--- config.mk ---
export PLATFORM = asap7
export DESIGN_NAME = ws2812_pixel_encoder
export DESIGN_NICKNAME = d
export VERILOG_FILES = /design/src/rtl/ws2812_pkg.sv /design/src/rtl/ws2812_phase_counter.sv /design/src/rtl/ws2812_pixel_encoder.sv
export SDC_FILE = /design/constraint.sdc
export NUM_CORES = 1
export LEC_CHECK = 0
export BUFFER_PORTS_ARGS = -buffer_cell BUFx2_ASAP7_75t_R
export CAP_MARGIN = 20
export CELL_PAD_IN_SITES_DETAIL_PLACEMENT = 0
export CELL_PAD_IN_SITES_GLOBAL_PLACEMENT = 2
export CORE_ASPECT_RATIO = 0.9
export CORE_MARGIN = 1
export CORE_UTILIZATION = 36
export CORNER = BC
export CTS_BUF_LIST = BUFx4_ASAP7_75t_R
export DETAILED_ROUTE_END_ITERATION = 8
export PLACE_DENSITY = 0.89
export SYNTH_ARGS = -nofsm -noshare
export SYNTH_HDL_FRONTEND = slang
export SYNTH_SLANG_ARGS = --single-unit
export TNS_END_PERCENT = 50
--- constraint.sdc ---
# times in ps, capacitances in fF
create_clock -name clk -period 210 [get_ports clk]
set_clock_uncertainty 20 [all_clocks]
set_input_delay 21 -clock clk [delete_from_list [all_inputs] [get_ports clk]]
set_output_delay 21 -clock clk [all_outputs]
set_load 2 [all_outputs]
--- src/rtl/ws2812_pkg.sv ---
// Shared command/state encodings and 10 MHz default timing for the WS2812 pixel encoder.
package ws2812_pkg;

    typedef enum logic [1:0] {
        CMD_IDLE  = 2'b00,
        CMD_TX    = 2'b01,
        CMD_LATCH = 2'b10,
        CMD_RSVD  = 2'b11
    } cmd_e;

    typedef enum logic [1:0] {
        ST_IDLE,
        ST_HIGH,
        ST_LOW,
        ST_LATCH
    } state_e;

    localparam int DEF_BITS_PER_PIXEL = 24;
    localparam int DEF_T0H_CYC        = 4;
    localparam int DEF_T1H_CYC        = 8;
    localparam int DEF_TBIT_CYC       = 13;
    localparam int DEF_RESET_CYC      = 500;

endpackage

--- src/rtl/ws2812_phase_counter.sv ---
// Loadable down-counter that idles at zero; tc flags the final cycle of a loaded phase.
module ws2812_phase_counter #(
    parameter int W = 9
) (
    input  logic         clk,
    input  logic         rst,
    input  logic         load,
    input  logic [W-1:0] load_val,
    output logic [W-1:0] count,
    output logic         tc
);

    logic [W-1:0] cnt_d, cnt_q;

    always_comb begin
        cnt_d = cnt_q;
        if (load)
            cnt_d = load_val;
        else if (cnt_q != '0)
            cnt_d = cnt_q - W'(1);
    end

    always_ff @(posedge clk) begin
        if (rst) cnt_q <= '0;
        else     cnt_q <= cnt_d;
    end

    assign count = cnt_q;
    assign tc    = (cnt_q == '0);

endmodule

--- src/rtl/ws2812_pixel_encoder.sv ---
// Serialises GRB/GRBW pixels into WS2812 RZ pulses with gapless back-to-back pixels and latch generation.
module ws2812_pixel_encoder
    import ws2812_pkg::*;
#(
    parameter int BITS_PER_PIXEL = DEF_BITS_PER_PIXEL,
    parameter int T0H_CYC        = DEF_T0H_CYC,
    parameter int T1H_CYC        = DEF_T1H_CYC,
    parameter int TBIT_CYC       = DEF_TBIT_CYC,
    parameter int RESET_CYC      = DEF_RESET_CYC,
    parameter bit AUTO_LATCH     = 1'b0
) (
    input  logic                      clk,
    input  logic                      rst,
    input  logic [1:0]                cmd,
    input  logic [BITS_PER_PIXEL-1:0] pixel_data,
    input  logic                      pixel_valid,
    output logic                      pixel_ready,
    output logic                      busy,
    output logic                      data_out
);

    localparam int PW = $clog2(((TBIT_CYC > RESET_CYC) ? TBIT_CYC : RESET_CYC) + 1);
    localparam int BW = $clog2(BITS_PER_PIXEL);

    // Counter reload values are phase length minus one; tc marks the last cycle.
    localparam logic [PW-1:0] T0H_LD = PW'(T0H_CYC - 1);
    localparam logic [PW-1:0] T1H_LD = PW'(T1H_CYC - 1);
    localparam logic [PW-1:0] T0L_LD = PW'(TBIT_CYC - T0H_CYC - 1);
    localparam logic [PW-1:0] T1L_LD = PW'(TBIT_CYC - T1H_CYC - 1);
    localparam logic [PW-1:0] RST_LD = PW'(RESET_CYC - 1);

    if (!(T0H_CYC >= 1 && T0H_CYC < T1H_CYC && T1H_CYC < TBIT_CYC && RESET_CYC >= 1 &&
          (BITS_PER_PIXEL == 24 || BITS_PER_PIXEL == 32))) begin : g_bad_params
        $error("ws2812_pixel_encoder: illegal timing or pixel width parameters");
    end

    state_e                    state_d, state_q;
    logic [BITS_PER_PIXEL-1:0] shift_d, shift_q;
    logic [BW-1:0]             bit_d, bit_q;
    logic                      data_d, data_q;
    logic                      busy_d, busy_q;
    logic                      ready_d, ready_q;
    logic                      ld;
    logic [PW-1:0]             ld_val, cnt;
    logic                      tc, take, tx;

    ws2812_phase_counter #(.W(PW)) u_phase (
        .clk      (clk),
        .rst      (rst),
        .load     (ld),
        .load_val (ld_val),
        .count    (cnt),
        .tc       (tc)
    );

    assign tx   = (cmd_e'(cmd) == CMD_TX);
    assign take = ready_q && pixel_valid;

    // ready is registered, so it is raised one cycle ahead of the cycle that may accept.
    always_comb begin
        state_d = state_q;
        shift_d = shift_q;
        bit_d   = bit_q;
        data_d  = data_q;
        busy_d  = busy_q;
        ready_d = 1'b0;
        ld      = 1'b0;
        ld_val  = '0;
        unique case (state_q)
            ST_IDLE: begin
                if (cmd_e'(cmd) == CMD_LATCH) begin
                    state_d = ST_LATCH;
                    busy_d  = 1'b1;
                    ld      = 1'b1;
                    ld_val  = RST_LD;
                end else if (take) begin
                    state_d = ST_HIGH;
                    shift_d = pixel_data;
                    bit_d   = BW'(BITS_PER_PIXEL - 1);
                    data_d  = 1'b1;
                    busy_d  = 1'b1;
                    ld      = 1'b1;
                    ld_val  = pixel_data[BITS_PER_PIXEL-1] ? T1H_LD : T0H_LD;
                end else begin
                    ready_d = tx;
                end
            end
            ST_HIGH: begin
                if (tc) begin
                    state_d = ST_LOW;
                    data_d  = 1'b0;
                    ld      = 1'b1;
                    ld_val  = shift_q[BITS_PER_PIXEL-1] ? T1L_LD : T0L_LD;
                    ready_d = (bit_q == '0) && (ld_val == '0) && tx;
                end
            end
            ST_LOW: begin
                if (!tc) begin
                    ready_d = (bit_q == '0) && (cnt == PW'(1)) && tx;
                end else if (bit_q != '0) begin
                    state_d = ST_HIGH;
                    shift_d = shift_q << 1;
                    bit_d   = bit_q - BW'(1);
                    data_d  = 1'b1;
                    ld      = 1'b1;
                    ld_val  = shift_q[BITS_PER_PIXEL-2] ? T1H_LD : T0H_LD;
                end else if (take) begin
                    state_d = ST_HIGH;
                    shift_d = pixel_data;
                    bit_d   = BW'(BITS_PER_PIXEL - 1);
                    data_d  = 1'b1;
                    ld      = 1'b1;
                    ld_val  = pixel_data[BITS_PER_PIXEL-1] ? T1H_LD : T0H_LD;
                end else if (AUTO_LATCH) begin
                    state_d = ST_LATCH;
                    ld      = 1'b1;
                    ld_val  = RST_LD;
                end else begin
                    state_d = ST_IDLE;
                    busy_d  = 1'b0;
                    ready_d = tx;
                end
            end
            ST_LATCH: begin
                if (tc) begin
                    state_d = ST_IDLE;
                    busy_d  = 1'b0;
                end
            end
            default: state_d = ST_IDLE;
        endcase
    end

    always_ff @(posedge clk) begin
        if (rst) begin
            state_q <= ST_IDLE;
            shift_q <= '0;
            bit_q   <= '0;
            data_q  <= 1'b0;
            busy_q  <= 1'b0;
            ready_q <= 1'b0;
        end else begin
            state_q <= state_d;
            shift_q <= shift_d;
            bit_q   <= bit_d;
            data_q  <= data_d;
            busy_q  <= busy_d;
            ready_q <= ready_d;
        end
    end

    assign pixel_ready = ready_q;
    assign busy        = busy_q;
    assign data_out    = data_q;

endmodule

Word level (Yosys, flattened, before mapping)
Index checks and enable logic that the tools add are counted.

storage, ports and cells
  register bits after elaboration = 43
  bits in latches = 0
  bits in writable memories = 0
  memory bits (read-only) = 0
  word-level logic and storage cells = 94
  memories kept = 0

operators by class
  add/sub/neg operators = 2
  multipliers = 0
  div/mod/pow operators = 0
  $lt $le $gt $ge = 0
  equality and inequality tests = 13
  shifts and indexed selects = 0
  multiplexer cells = 53
  bitwise operators = 0
  reduce and logical (&&, ||, !) cells = 19

operators with widths
  cell                 number
  $mux 24              4
  $pmux 24 s2          1
  $mux 9               5
  $pmux 9 s3           1
  $mux 1               22
  $mux 5               4
  $logic_not 9->1      2
  $ne 2x2->1 const B   6
  $pmux 1 s3           4
  $mux 2               5
  $pmux 5 s2           1
  $eq 9x1->1 const B   1
  $mux 3               3
  $reduce_bool 9->1    1
  $sub 9x1->9 const B  1
  $mux 4               2
  $pmux 2 s4           1
  $reduce_and 4->1     2
  $eq 2x2->1 const B   3
  $reduce_and 6->1     1
  $reduce_bool 3->1    2
  $logic_and 1x1->1    5
  $logic_not 5->1      1
  $reduce_bool 5->1    1
  other kinds (6)      8

Logic depth before layout (Yosys ltp)
Gate-level depths: netlist (run 1).

  word-level depth = 6
  depth in mapped cells = 8
  mapped depth without buffers = 5

Hierarchy
A second synthesis (run 1) with hierarchy kept.

second synthesis, totals
  cells, all modules = 302
  area total of the unflattened synthesis = 37.850 sq um

by module, submodules not included
  module                times used  cells an instance  area each (sq um)  seq. area each (sq um)
  ws2812_pixel_encoder  1           236                30.035             9.914
  ws2812_phase_counter  1           66                 7.815              2.624

Worst setup path before layout (run 1)
Ideal clock, no wire load.

  path type = reg-to-reg
  from = reg u_phase.cnt_q[0] (netlist: u_phase.count[0])
  to = reg u_phase.cnt_q[2] (netlist: u_phase.count[2])
  setup time = 15.2 ps
  data arrival time = 196.4 ps
  data required time = 174.8 ps
  path slack = -21.6 ps
  stages on the path, launching flop included = 8
  path buffers = 2
  period minus slack after synthesis = 231.6 ps
  path through = DFFHQNx1 -> AND4x1 -> BUFx6f -> AND4x1 -> BUFx6f -> AO22x2 -> OA31x2 -> OA211x2

between the ends
  cells in the longest elaborated chain, start to end = 4
  elaborated cells between the ends (all ways) = 12
  those cells by class = add/sub: 1; mux: 8; reduce/logical: 3

ends and longest elaborated chain
  item                                                                 RTL line                    text
  start, declared                                                      ws2812_phase_counter.sv:13  logic [W-1:0] cnt_d, cnt_q;
  start signal, assigned                                               ws2812_phase_counter.sv:25  else cnt_q <= cnt_d;
  parallel branches: the longest is 4 deep, another holds $sub 9x1->9  n/a

Parallel ways; which one is timed is not known. The select of a mux whose other input is x is not followed.
A chain may end at the register's enable or synchronous reset.

Worst setup path after layout (run 1)
  from = reg u_phase.cnt_q[7] (netlist: u_phase.count[7])
  to = reg u_phase.cnt_q[2] (netlist: u_phase.count[2])

between the ends
  cells in the longest elaborated chain, start to end = 4
  elaborated cells between the ends (all ways) = 10
  those cells by class = mux: 7; reduce/logical: 3

ends and longest elaborated chain
  item                                                RTL line                    text
  $logic_not 9->1                                     ws2812_phase_counter.sv:29  assign tc = (cnt_q == '0);
  $mux 9 (tied with other cells)                      ws2812_pixel_encoder.sv:98  if (!tc) begin
  $pmux 9 s3 / $pmux 1 s3 (equally long branches)     ws2812_pixel_encoder.sv:69  unique case (state_q)
  $mux 9 / $reduce_bool 2->1 (equally long branches)  n/a

Parallel ways exist; a longest one is shown, timed or not.

==> metrics.log, run 1 <==
[metrics] post-route clock period utilization: 1.03
[metrics] buffer depth of the longest clock path: 2
[metrics] Achievable Freq: 4.63 GHz
[metrics] Worst-Margin Slew: between 80 and 90 ps
[metrics] Seq. cell area: 12.6 sq um
[metrics] Multi-input gate area: 21.0 sq um
[metrics] worst r2r path cells: 6
[metrics] Critical R2R Capture: u_phase.count[2]
[metrics] non-filler instance count after layout: 436
[metrics] Syn Nets: between 300 and 400
[metrics] count of nets left with antenna violations after detail routing: 0
[metrics] total of warnings raised by yosys: 1
[metrics] diode insertion count for antenna repair: 0
[metrics] Min-Delay Path Depth: 4
[metrics] core area: 99.5 sq um
[metrics] routed wire length: ~800 microns
[metrics] GR Layer Usage M4: 0.0134
[metrics] delay of the slowest critical-path stage: 43 ps
[metrics] global-route usage over all layers: 0.0654
[metrics] leftover overflow at the end of global routing: 0
[metrics] leakage component of the power: 0.0291 uW
[metrics] final setup margin: -6.10 ps
[metrics] WL/cell: 1.78 microns
[metrics] number of placed cells counting well taps: 391
[metrics] clock root buffer master: BUFx4
[metrics] fillcell total: just over 500
[metrics] horizontal extent of the die: approximately 13 microns
[metrics] Distinct cells, synth: 33
[metrics] netlist area before placement: 36.5 sq um
[metrics] power per unit of standard cell area: between 20000 and 30000 nW/um^2
[metrics] # H-tree levels: 2
[metrics] failing checks: setup timing
[metrics] pin count of the biggest net entering global routing: 28
[metrics] first-pass GRT wire length: 1280 microns
[metrics] Cell Chain, Critical Path: AND5x2 > AND4x2 > BUFx3 > AO22x2 > OA31x2 > OA211x2
[metrics] share of final-layout standard cells stronger than drive strength 1: 0.495
[metrics] clock latency on the worst-skew pair: 43 ps
[metrics] global-route track usage on M3: 0.124
[metrics] Setup crit start: u_phase.count[7]
[metrics] class of the worst hold path: input pin to flop
[metrics] standard-cell row count: 35
[metrics] CTS tree: built
[metrics] flop and latch count out of synthesis: 43
[metrics] max-cap violations: 0
[metrics] die footprint: 146 sq um
[metrics] Final min period: ~220 ps
[metrics] die span in y: 11.5 microns
[metrics] final setup TNS: -70.1 ps
[metrics] Hold Violations, Final: 0
[metrics] DRC: 0
[metrics] type of destination of the critical path: flop
[metrics] register-to-register setup slack: -6 ps
[metrics] top-level I/O count: 32
[metrics] initial core utilization: 0.366
[metrics] arrival time reported for the critical path endpoint: 232 ps
[metrics] type of the setup path with the least slack: flop to flop
[metrics] result of the run: finished, violations left
[metrics] average instance area after synthesis: 0.133 sq um
[metrics] via count of the first global-routing pass: 2740
[metrics] source of the worst hold timing path: cmd[0]
[metrics] most used routing layer: M2
[metrics] cts bufs inserted: 5
[metrics] sink of the worst hold path: pixel_ready
[metrics] total iterations of the first detailed-routing run: 3
[metrics] final HPWL from detailed placement: between 500 and 600 microns
[metrics] count of buffers from port buffering: 31
[metrics] total number of vias: 2957
[metrics] last weighted congestion value of the routability-driven placer: 0.528
[metrics] Slew Limit Fails: 0
[metrics] GRT M2 Usage: 0.164
[metrics] final hold slack: 4.33 ps
[metrics] setup repair after global routing missed its margin: true
[metrics] Required @ worst endpoint: 226 ps
[metrics] mean number of vias per cell: about 6.8
[metrics] Final setup violation count: 29
[metrics] maximum vdd drop: 8.68 mV
[metrics] Total Nets Final: between 300 and 400
[metrics] most frequent cells in the layout: 61 x BUFx2, 42 x DFFHQNx1, 36 x INVx1
[metrics] launch instance of the worst register-to-register path: u_phase.count[7]
[metrics] Slowest-stage cell, CP: DFFHQNx1
[metrics] most frequent standard cell in the layout excluding fill and tap cells: BUFx2
[metrics] area overhead of the layout relative to synthesis: 27.3%
[metrics] proportion of synthesized chip area in sequential cells: 0.344
[metrics] drt initial violations: 35
[metrics] highest net fanout along the worst path: 6
[metrics] max-slew headroom at the worst pin: 0.749
[metrics] Critical Path Start Type: flop
[metrics] number of standard cells after synthesis: between 200 and 300
[metrics] Clock Sink Count: 43
[metrics] clock-pin slew on the worst setup and hold paths: just over 20 ps
metal layers:
metal	wire length, microns	share of wire
M2	353	0.45
M3	354	0.46
M4	49	0.063
M5	21	0.027
M6	0	0
M7	0	0
power by group:
group,leakage [uW],switching [uW],internal (uW)
combinational,0.0215,258,318
clock,0.000544,112,65.5
sequential,0.00708,30.0,390
total,0.0291,400,773
worst max-delay path: cells and delay by family, from the launching register on:
kind                   cells  cell delay, ps
AOI/OAI and AO/OA          3              65
buffers and inverters      1              16
DFF                        1              43
and+or+nand+nor            2              64
synth_stat cells:
master | number | area, sq um
OA31x2 | 1 | 0.219
OR3x1 | 25 | 2.19
BUFx4f | 4 | 0.467
AOI22x1 | 1 | 0.146
BUFx2 | 9 | 0.656
DFFHQNx1 | 43 | 12.5
NOR3x2 | 1 | 0.292
OR2x2 | 3 | 0.262
AND3x1 | 15 | 1.31
OAI22x1 | 2 | 0.292
AND2x2 | 10 | 0.875
AOI21x1 | 2 | 0.233
AOI211x1 | 25 | 4.37
AO22x1 | 3 | 0.394
AND2x4 | 1 | 0.146
OAI21x1 | 4 | 0.467
AOI221x1 | 2 | 0.408
AND5x2 | 1 | 0.292
AND5x1 | 1 | 0.117
AO22x2 | 1 | 0.146
OA22x2 | 1 | 0.146
AO21x1 | 5 | 0.437
AO221x1 | 1 | 0.146
OA21x2 | 14 | 1.43
OA211x2 | 30 | 3.50
XNOR2x2 | 2 | 0.321
BUFx3 | 4 | 0.350
INVx1 | 36 | 1.57
NAND2x1 | 6 | 0.525
BUFx6f | 3 | 0.437
AO32x1 | 4 | 0.467
AND4x1 | 5 | 0.510
NOR2x1 | 9 | 0.787
sequential cells by signal, summed over array words and instances, names as in the netlist:
register / flops
u_phase.count: 9
shift_q: 24
state_q: 2
data_out: 1
bit_q: 5
pixel_ready: 1
busy: 1
layout make-up:
type,instances,area share
Clock buffer,5,0.0110
Clock inverter,3,0.00503
Inverter,36,0.0339
Multi-Input combinational cell,177,0.453
Sequential cell,43,0.271
Tap cell,70,0.0440
Timing Repair Buffer,102,0.183
worst max-delay path by stage:
stage                        to  slack (ps)  cells after the start
2_1_floorplan  u_phase.count[2]         -20                      7
3_3_place_gp           data_out         -12                      5
3_5_place_dp           data_out         -12                      5
4_1_cts        u_phase.count[2]          -3                      6
5_1_grt             shift_q[21]          -9                      6
6_report       u_phase.count[2]          -6                      6
repair_timing:
item,CTS,global route
setup buffers,4,0
hold endpoints to repair,28,0
pin swaps,29,17
hold buffers,30,0
endpoints found under the setup margin,33,31
gates cloned,2,1
resized for setup,8,1
metrics by stage:
step	util	setup WS, ps	power (uW)	area [sq um]
2_1_floorplan	-	-19.8	838	36.5
3_3_place_gp	0.425	-12.0	957	42.3
3_5_place_dp	0.425	-12.4	958	42.3
4_1_cts	0.464	-3.06	1170	46.2
6_report	0.466	-6.10	1170	46.4
5_1_grt	0.466	-9.11	1210	46.4
cell families (layout without fill, tap and decap cells):
family	after synthesis	count (layout)	share of synthesized area
AOI/OAI and AO/OA	96	98	0.351
xor gates and xnor gates	2	2	0.00880
buffers and inverters	56	146	0.0956
DFF	43	43	0.344
and+or+nand+nor	77	77	0.200
No activity file was read; power rests on OpenSTA's default activity.
==> run 2, diff against run 1 <==
CORE_UTILIZATION = 39   (was 36)
PLACE_DENSITY = 0.92   (was 0.89)
SYNTH_HIERARCHICAL = 1   (was not set)
SYNTH_MINIMUM_KEEP_SIZE = 0   (was not set)
clock period = 237 ps   (was 210 ps; I/O delays follow)
==> metrics.log, run 2 <==
[metrics] highest net fanout along the worst path: 5
[metrics] share of final-layout standard cells stronger than drive strength 1: 0.369
[metrics] most frequent cells in the layout: 46 x INVx1, 43 x DFFHQNx1, 43 x BUFx2
[metrics] proportion of synthesized chip area in sequential cells: 0.331
[metrics] minimum setup slack after placement: -9.23 ps
[metrics] number of standard cells after synthesis: ~300
[metrics] via count of the first global-routing pass: 2800
[metrics] final hold slack: -0.0907 ps
[metrics] buffer depth of the longest clock path: 2
[metrics] count of nets left with antenna violations after detail routing: 0
[metrics] area overhead of the layout relative to synthesis: 21.2%
[metrics] post-route clock period utilization: 1.05
[metrics] max-cap violations: 0
[metrics] Multi-input gate area: 21.2 sq um
[metrics] routed wire length: 751 microns
[metrics] largest register by flop count: shift_q
[metrics] most numerous cell types in the synthesized netlist: 46 x INVx1, 43 x DFFHQNx1, 34 x AND3x1, 34 x AO21x1, 22 x AOI221x1
[metrics] type of destination of the critical path: flop
[metrics] die footprint: roughly 140 sq um
[metrics] arrival time reported for the critical path endpoint: 264 ps
[metrics] result of the run: finished, violations left
[metrics] count of buffers from port buffering: 31
[metrics] die span in y: 11.3 microns
[metrics] area share of the largest cell type after synthesis: 0.331
[metrics] # H-tree levels: 2
[metrics] Clock Sink Count: 43
[metrics] WL/cell: about 1.7 microns
[metrics] flop and latch count out of synthesis: 43
[metrics] first-pass GRT wire length: 1280 microns
[metrics] Distinct cells, synth: 31
[metrics] leftover overflow at the end of global routing: 0
[metrics] flip-flop count of the largest register, all copies and words added: 24
[metrics] Worst-Margin Slew: 76.4 ps
[metrics] setup repair after global routing missed its margin: true
[metrics] final HPWL from detailed placement: 555 microns
[metrics] fillcell total: 507
[metrics] DRC: 0
[metrics] pin count of the biggest net entering global routing: 30
[metrics] total iterations of the first detailed-routing run: 4
[metrics] core area: approximately 95 sq um
[metrics] standard-cell row count: 34
[metrics] total routed wire length on the M2 layer: 339 microns
[metrics] most numerous cell in the Yosys netlist: INVx1
[metrics] number of placed cells counting well taps: 421
[metrics] leakage component of the power: between 0.02 and 0.03 uW
[metrics] Achievable Freq: ~4 GHz
[metrics] Final min period: 249 ps
[metrics] Final setup violation count: 32
[metrics] Critical Path Start Type: flop
[metrics] Slew Limit Fails: 0
[metrics] top-level I/O count: 32
[metrics] register-to-register setup slack: -12 ps
[metrics] CTS tree: built
[metrics] Seq. cell area: 12.5 sq um
[metrics] Required @ worst endpoint: 253 ps
[metrics] dominant cells by area after synthesis: DFFHQNx1 33%, AOI221x1 12%, AND3x1 7.9%
[metrics] proportion of register bits with asynchronous set or reset after synthesis: 0
[metrics] non-filler instance count after layout: 442
[metrics] amount of wire on M3 after detailed routing: 345 microns
[metrics] mean number of vias per cell: 6.62
[metrics] power per unit of standard cell area: a little over 30000 nW/um^2
[metrics] last weighted congestion value of the routability-driven placer: 0.546
[metrics] DR WL M4: 51 microns
[metrics] total number of vias: slightly below 3000
[metrics] clock-pin slew on the worst setup and hold paths: 21 ps
[metrics] global-route usage over all layers: 0.0687
[metrics] clock root buffer master: BUFx4
[metrics] Hold Violations, Final: 1
[metrics] horizontal extent of the die: 12.4 microns
[metrics] Main synth FF type: DFFHQNx1
[metrics] cell accounting for the most synthesized area: DFFHQNx1
[metrics] failing checks: hold timing, setup timing
[metrics] class of the worst hold path: input pin to flop
[metrics] total of warnings raised by yosys: 33
[metrics] diode insertion count for antenna repair: 0
[metrics] Total Nets Final: 402
[metrics] initial core utilization: 0.400
[metrics] clock latency on the worst-skew pair: 44 ps
[metrics] average instance area after synthesis: around 0.13 sq um
[metrics] type of the setup path with the least slack: flop to flop
[metrics] final setup margin: -11.6 ps
[metrics] most frequent standard cell in the layout excluding fill and tap cells: INVx1
[metrics] Syn Nets: 331
[metrics] netlist area before placement: 37.9 sq um
[metrics] drt initial violations: 82
[metrics] cts bufs inserted: 5
[metrics] maximum vdd drop: 6.59 mV
[metrics] max-slew headroom at the worst pin: 0.761
-- run 2: changes by cell type after synthesis, moves of 15 or more --
cell and change:
AO21x1 +29, AOI211x1 -24, OA211x2 -23, AOI221x1 +20, AND3x1 +19, OR3x1 -15
-- run 2: logic make-up (layout without fill, tap and decap cells) --
family                 Yosys count  in the layout  share of synthesized area
XOR/XNOR                         4              4                     0.0169
AO/OA/AOI/OAI                   94             94                      0.314
flip-flops                      43             43                      0.331
AND/OR/NAND/NOR                 91             91                      0.229
buffers and inverters           70            142                      0.109
-- run 2: stage by stage --
| stage | util | cell area (sq um) | total power (uW) | TNS, ps |
|---|---|---|---|---|
| floorplan | - | 37.9 | 1060 | -1551 |
| global placement | 0.464 | 43.9 | 1230 | -86.9 |
| detailed placement | 0.464 | 43.9 | 1230 | -197 |
| CTS | 0.483 | 45.7 | 1400 | -222 |
| global route | 0.485 | 45.9 | 1450 | -356 |
| finish | 0.485 | 45.9 | 1400 | -215 |
-- run 2: area by class of cell --
| class | count | share of cell area |
|---|---|---|
| multi-input combinational | 189 | 0.463 |
| sequential | 43 | 0.273 |
| timing repair buffer | 85 | 0.156 |
| inverter | 49 | 0.0483 |
| tap | 68 | 0.0432 |
| clock buffer | 5 | 0.0111 |
| clock inverter | 3 | 0.00508 |
-- run 2: worst max-delay path, stage by stage, from the launching register on --
cell and delay (ps):
DFFHQNx1 42, AND4x2 27, AND4x1 27, BUFx3 17, OA21x2 16, OA31x2 25
OAI21x1 20, BUFx3 20, NAND2x1 6, OA211x2 20
-- run 2: final timing paths --
check,from,to,cells after the start
setup / recovery,u_phase/count[0],shift_q[23],9
hold reg to reg,shift_q[22],shift_q[22],1
setup reg to reg,u_phase/count[0],shift_q[23],9
hold / removal,pixel_data[7],shift_q[7],5
-- run 2: per-layer routing --
| layer | vias to the layer above | part of all wire | global-route usage |
|---|---|---|---|
| M1 | 1204 | - | - |
| M2 | 1561 | 0.45 | 0.174 |
| M3 | 144 | 0.46 | 0.128 |
| M4 | 19 | 0.068 | 0.0170 |
| M5 | 0 | 0.020 | 0.0151 |
| M6 | 0 | 0 | 0 |
| M7 | - | 0 | 0 |
-- run 2: what timing repair did --
item,CTS,global route
pin swaps,3,3
hold buffers,11,1
setup endpoints to repair,29,35
setup buffers,0,1
gates cloned,0,0
gates resized for setup,9,0
hold endpoints to repair,14,1
-- run 2: power by group --
| group | internal, uW | leakage, uW | switching [uW] |
|---|---|---|---|
| Sequential | 377 | 0.00704 | 34.9 |
| Clock | 58.0 | 0.000544 | 98.9 |
| Combinational | 427 | 0.0219 | 401 |
==> run 3, diff against run 2 <==
clock period = 279 ps   (was 237 ps; I/O delays follow)
==> metrics.log, run 3 (synthesis results as in run 2) <==
[metrics] initial core utilization: 0.400
[metrics] pin count of the biggest net entering global routing: 30
[metrics] leftover overflow at the end of global routing: 0
[metrics] share of final-layout standard cells stronger than drive strength 1: 0.320
[metrics] first-pass GRT wire length: approximately 1200 microns
[metrics] Final min period: 272 ps
[metrics] horizontal extent of the die: 12.4 microns
[metrics] top-level I/O count: 32
[metrics] power per unit of standard cell area: 25600 nW/um^2
[metrics] final HPWL from detailed placement: 520 microns
[metrics] final setup margin: 7.09 ps
[metrics] Post CTS Setup Buffer Count: 0
[metrics] max-slew headroom at the worst pin: 0.747
[metrics] post-route clock period utilization: 0.975
[metrics] number of placed cells counting well taps: 402
[metrics] Required @ worst endpoint: 289 ps
[metrics] die span in y: 11.3 microns
[metrics] Clock Sink Count: 43
[metrics] drt initial violations: 80
[metrics] type of destination of the critical path: flop
[metrics] most frequent standard cell in the layout excluding fill and tap cells: INVx1
[metrics] cts bufs inserted: 5
[metrics] largest register by flop count: shift_q
[metrics] clock-pin slew on the worst setup and hold paths: ~20 ps
[metrics] arrival time reported for the critical path endpoint: 282 ps
[metrics] fillcell total: 517
[metrics] clock root buffer master: BUFx4
[metrics] Critical Path Start Type: flop
[metrics] maximum vdd drop: ~6 mV
[metrics] CTS Hold Buffers Added: 5
[metrics] last weighted congestion value of the routability-driven placer: 0.566
[metrics] type of the setup path with the least slack: flop to flop
[metrics] diode insertion count for antenna repair: 0
[metrics] register-to-register setup slack: 7 ps
[metrics] non-filler instance count after layout: 415
[metrics] Min-Delay Path Depth: 4
[metrics] buffer depth of the longest clock path: 2
[metrics] flip-flop count of the largest register, all copies and words added: 24
[metrics] setup repair after global routing missed its margin: false
[metrics] Slew Limit Fails: 0
[metrics] global-route usage over all layers: 0.0649
[metrics] Achievable Freq: 3.68 GHz
[metrics] mean number of vias per cell: approximately 6.7
[metrics] standard-cell row count: 34
[metrics] Hold Violations, Final: 0
[metrics] area overhead of the layout relative to synthesis: 14.3%
[metrics] Final setup violation count: 0
[metrics] routed wire length: 726 microns
[metrics] core area: 94.7 sq um
[metrics] clock latency on the worst-skew pair: 43 ps
[metrics] CTS tree: built
[metrics] Gates resized, CTS repair: 0
[metrics] max-cap violations: 0
[metrics] total iterations of the first detailed-routing run: 3
[metrics] result of the run: finished clean
[metrics] global-route track usage on M3: 0.114
[metrics] leakage component of the power: 0.0264 uW
[metrics] highest net fanout along the worst path: 17
[metrics] most frequent cells in the layout: 46 x INVx1, 43 x DFFHQNx1, 36 x BUFx2
[metrics] WL/cell: between 1.5 and 2 microns
[metrics] # H-tree levels: 2
[metrics] worst r2r path cells: 7
[metrics] DRC: 0
[metrics] via count of the first global-routing pass: 2611
[metrics] minimum setup slack after placement: 9.70 ps
[metrics] most used routing layer: M2
[metrics] GR Layer Usage M4: 0.0176
[metrics] total number of vias: 2782
[metrics] Total Nets Final: 375
[metrics] count of nets left with antenna violations after detail routing: 0
[metrics] GRT M2 Usage: 0.170
[metrics] Worst-Margin Slew: a little over 80 ps
[metrics] count of buffers from port buffering: 31
[metrics] die footprint: between 100 and 150 sq um
[metrics] class of the worst hold path: input pin to flop
run 3: cell types whose count changed in the layout (fill, tap and decap cells not counted):
cell | previous run | this run
BUFx3 | 36 | 21
BUFx2 | 43 | 36
INVx2 | 3 | 4
INVx4 | 1 | 0
BUFx6f | 6 | 1
AND2x4 | 1 | 0
AND2x2 | 12 | 13
run 3: worst paths after layout:
check                                      start     endpoint
worst max-delay path            u_phase/count[0]  shift_q[10]
worst min-delay path               pixel_data[0]   shift_q[0]
worst max register to register  u_phase/count[0]  shift_q[10]
worst min register to register       shift_q[22]  shift_q[22]
run 3: where the power goes:
group / leakage, uW / internal (uW) / switching [uW] / total [uW]
registers: 0.00704 / 321 / 36.4 / 357
logic: 0.0188 / 303 / 316 / 618
clock network: 0.000544 / 49.3 / 82.9 / 132
total: 0.0264 / 673 / 435 / 1110
run 3: final cells by class:
type,instances,area [sq um],share of cell area
multi-input cells,189,21.2,0.490
flip-flops and latches,43,12.5,0.290
repair buffers,58,4.61,0.107
inverters,49,2.19,0.0506
well taps,68,1.98,0.0459
clock buffers,5,0.510,0.0118
clock inverters,3,0.233,0.00539
run 3: routing by layer:
metal | share of wire | vias to the layer above | wire, microns
M1 | - | 1150 | -
M2 | 0.46 | 1478 | 331
M6 | 0 | 0 | 0
M4 | 0.081 | 18 | 59
M5 | 0.022 | 0 | 16
M7 | 0 | - | 0
M3 | 0.44 | 136 | 318
run 3: critical path, stage by stage (launching register included):
cell,delay [ps]
DFFHQNx1,42
AND4x2,28
AND4x1,32
OA21x2,22
OA31x2,27
OAI21x1,33
BUFx6f,29
AOI221x1,15
run 3: through the flow:
stage | hold slack, ps | util | power (uW) | TNS (ps) | area (sq um)
2_1_floorplan | 2.63 | - | 904 | -102 | 37.9
3_3_place_gp | 19.4 | 0.445 | 981 | 0 | 42.1
3_5_place_dp | 19.8 | 0.445 | 980 | 0 | 42.1
4_1_cts | 0.738 | 0.457 | 1110 | 0 | 43.2
5_1_grt | 1.06 | 0.457 | 1140 | 0 | 43.2
6_report | 1.65 | 0.457 | 1110 | 0 | 43.2
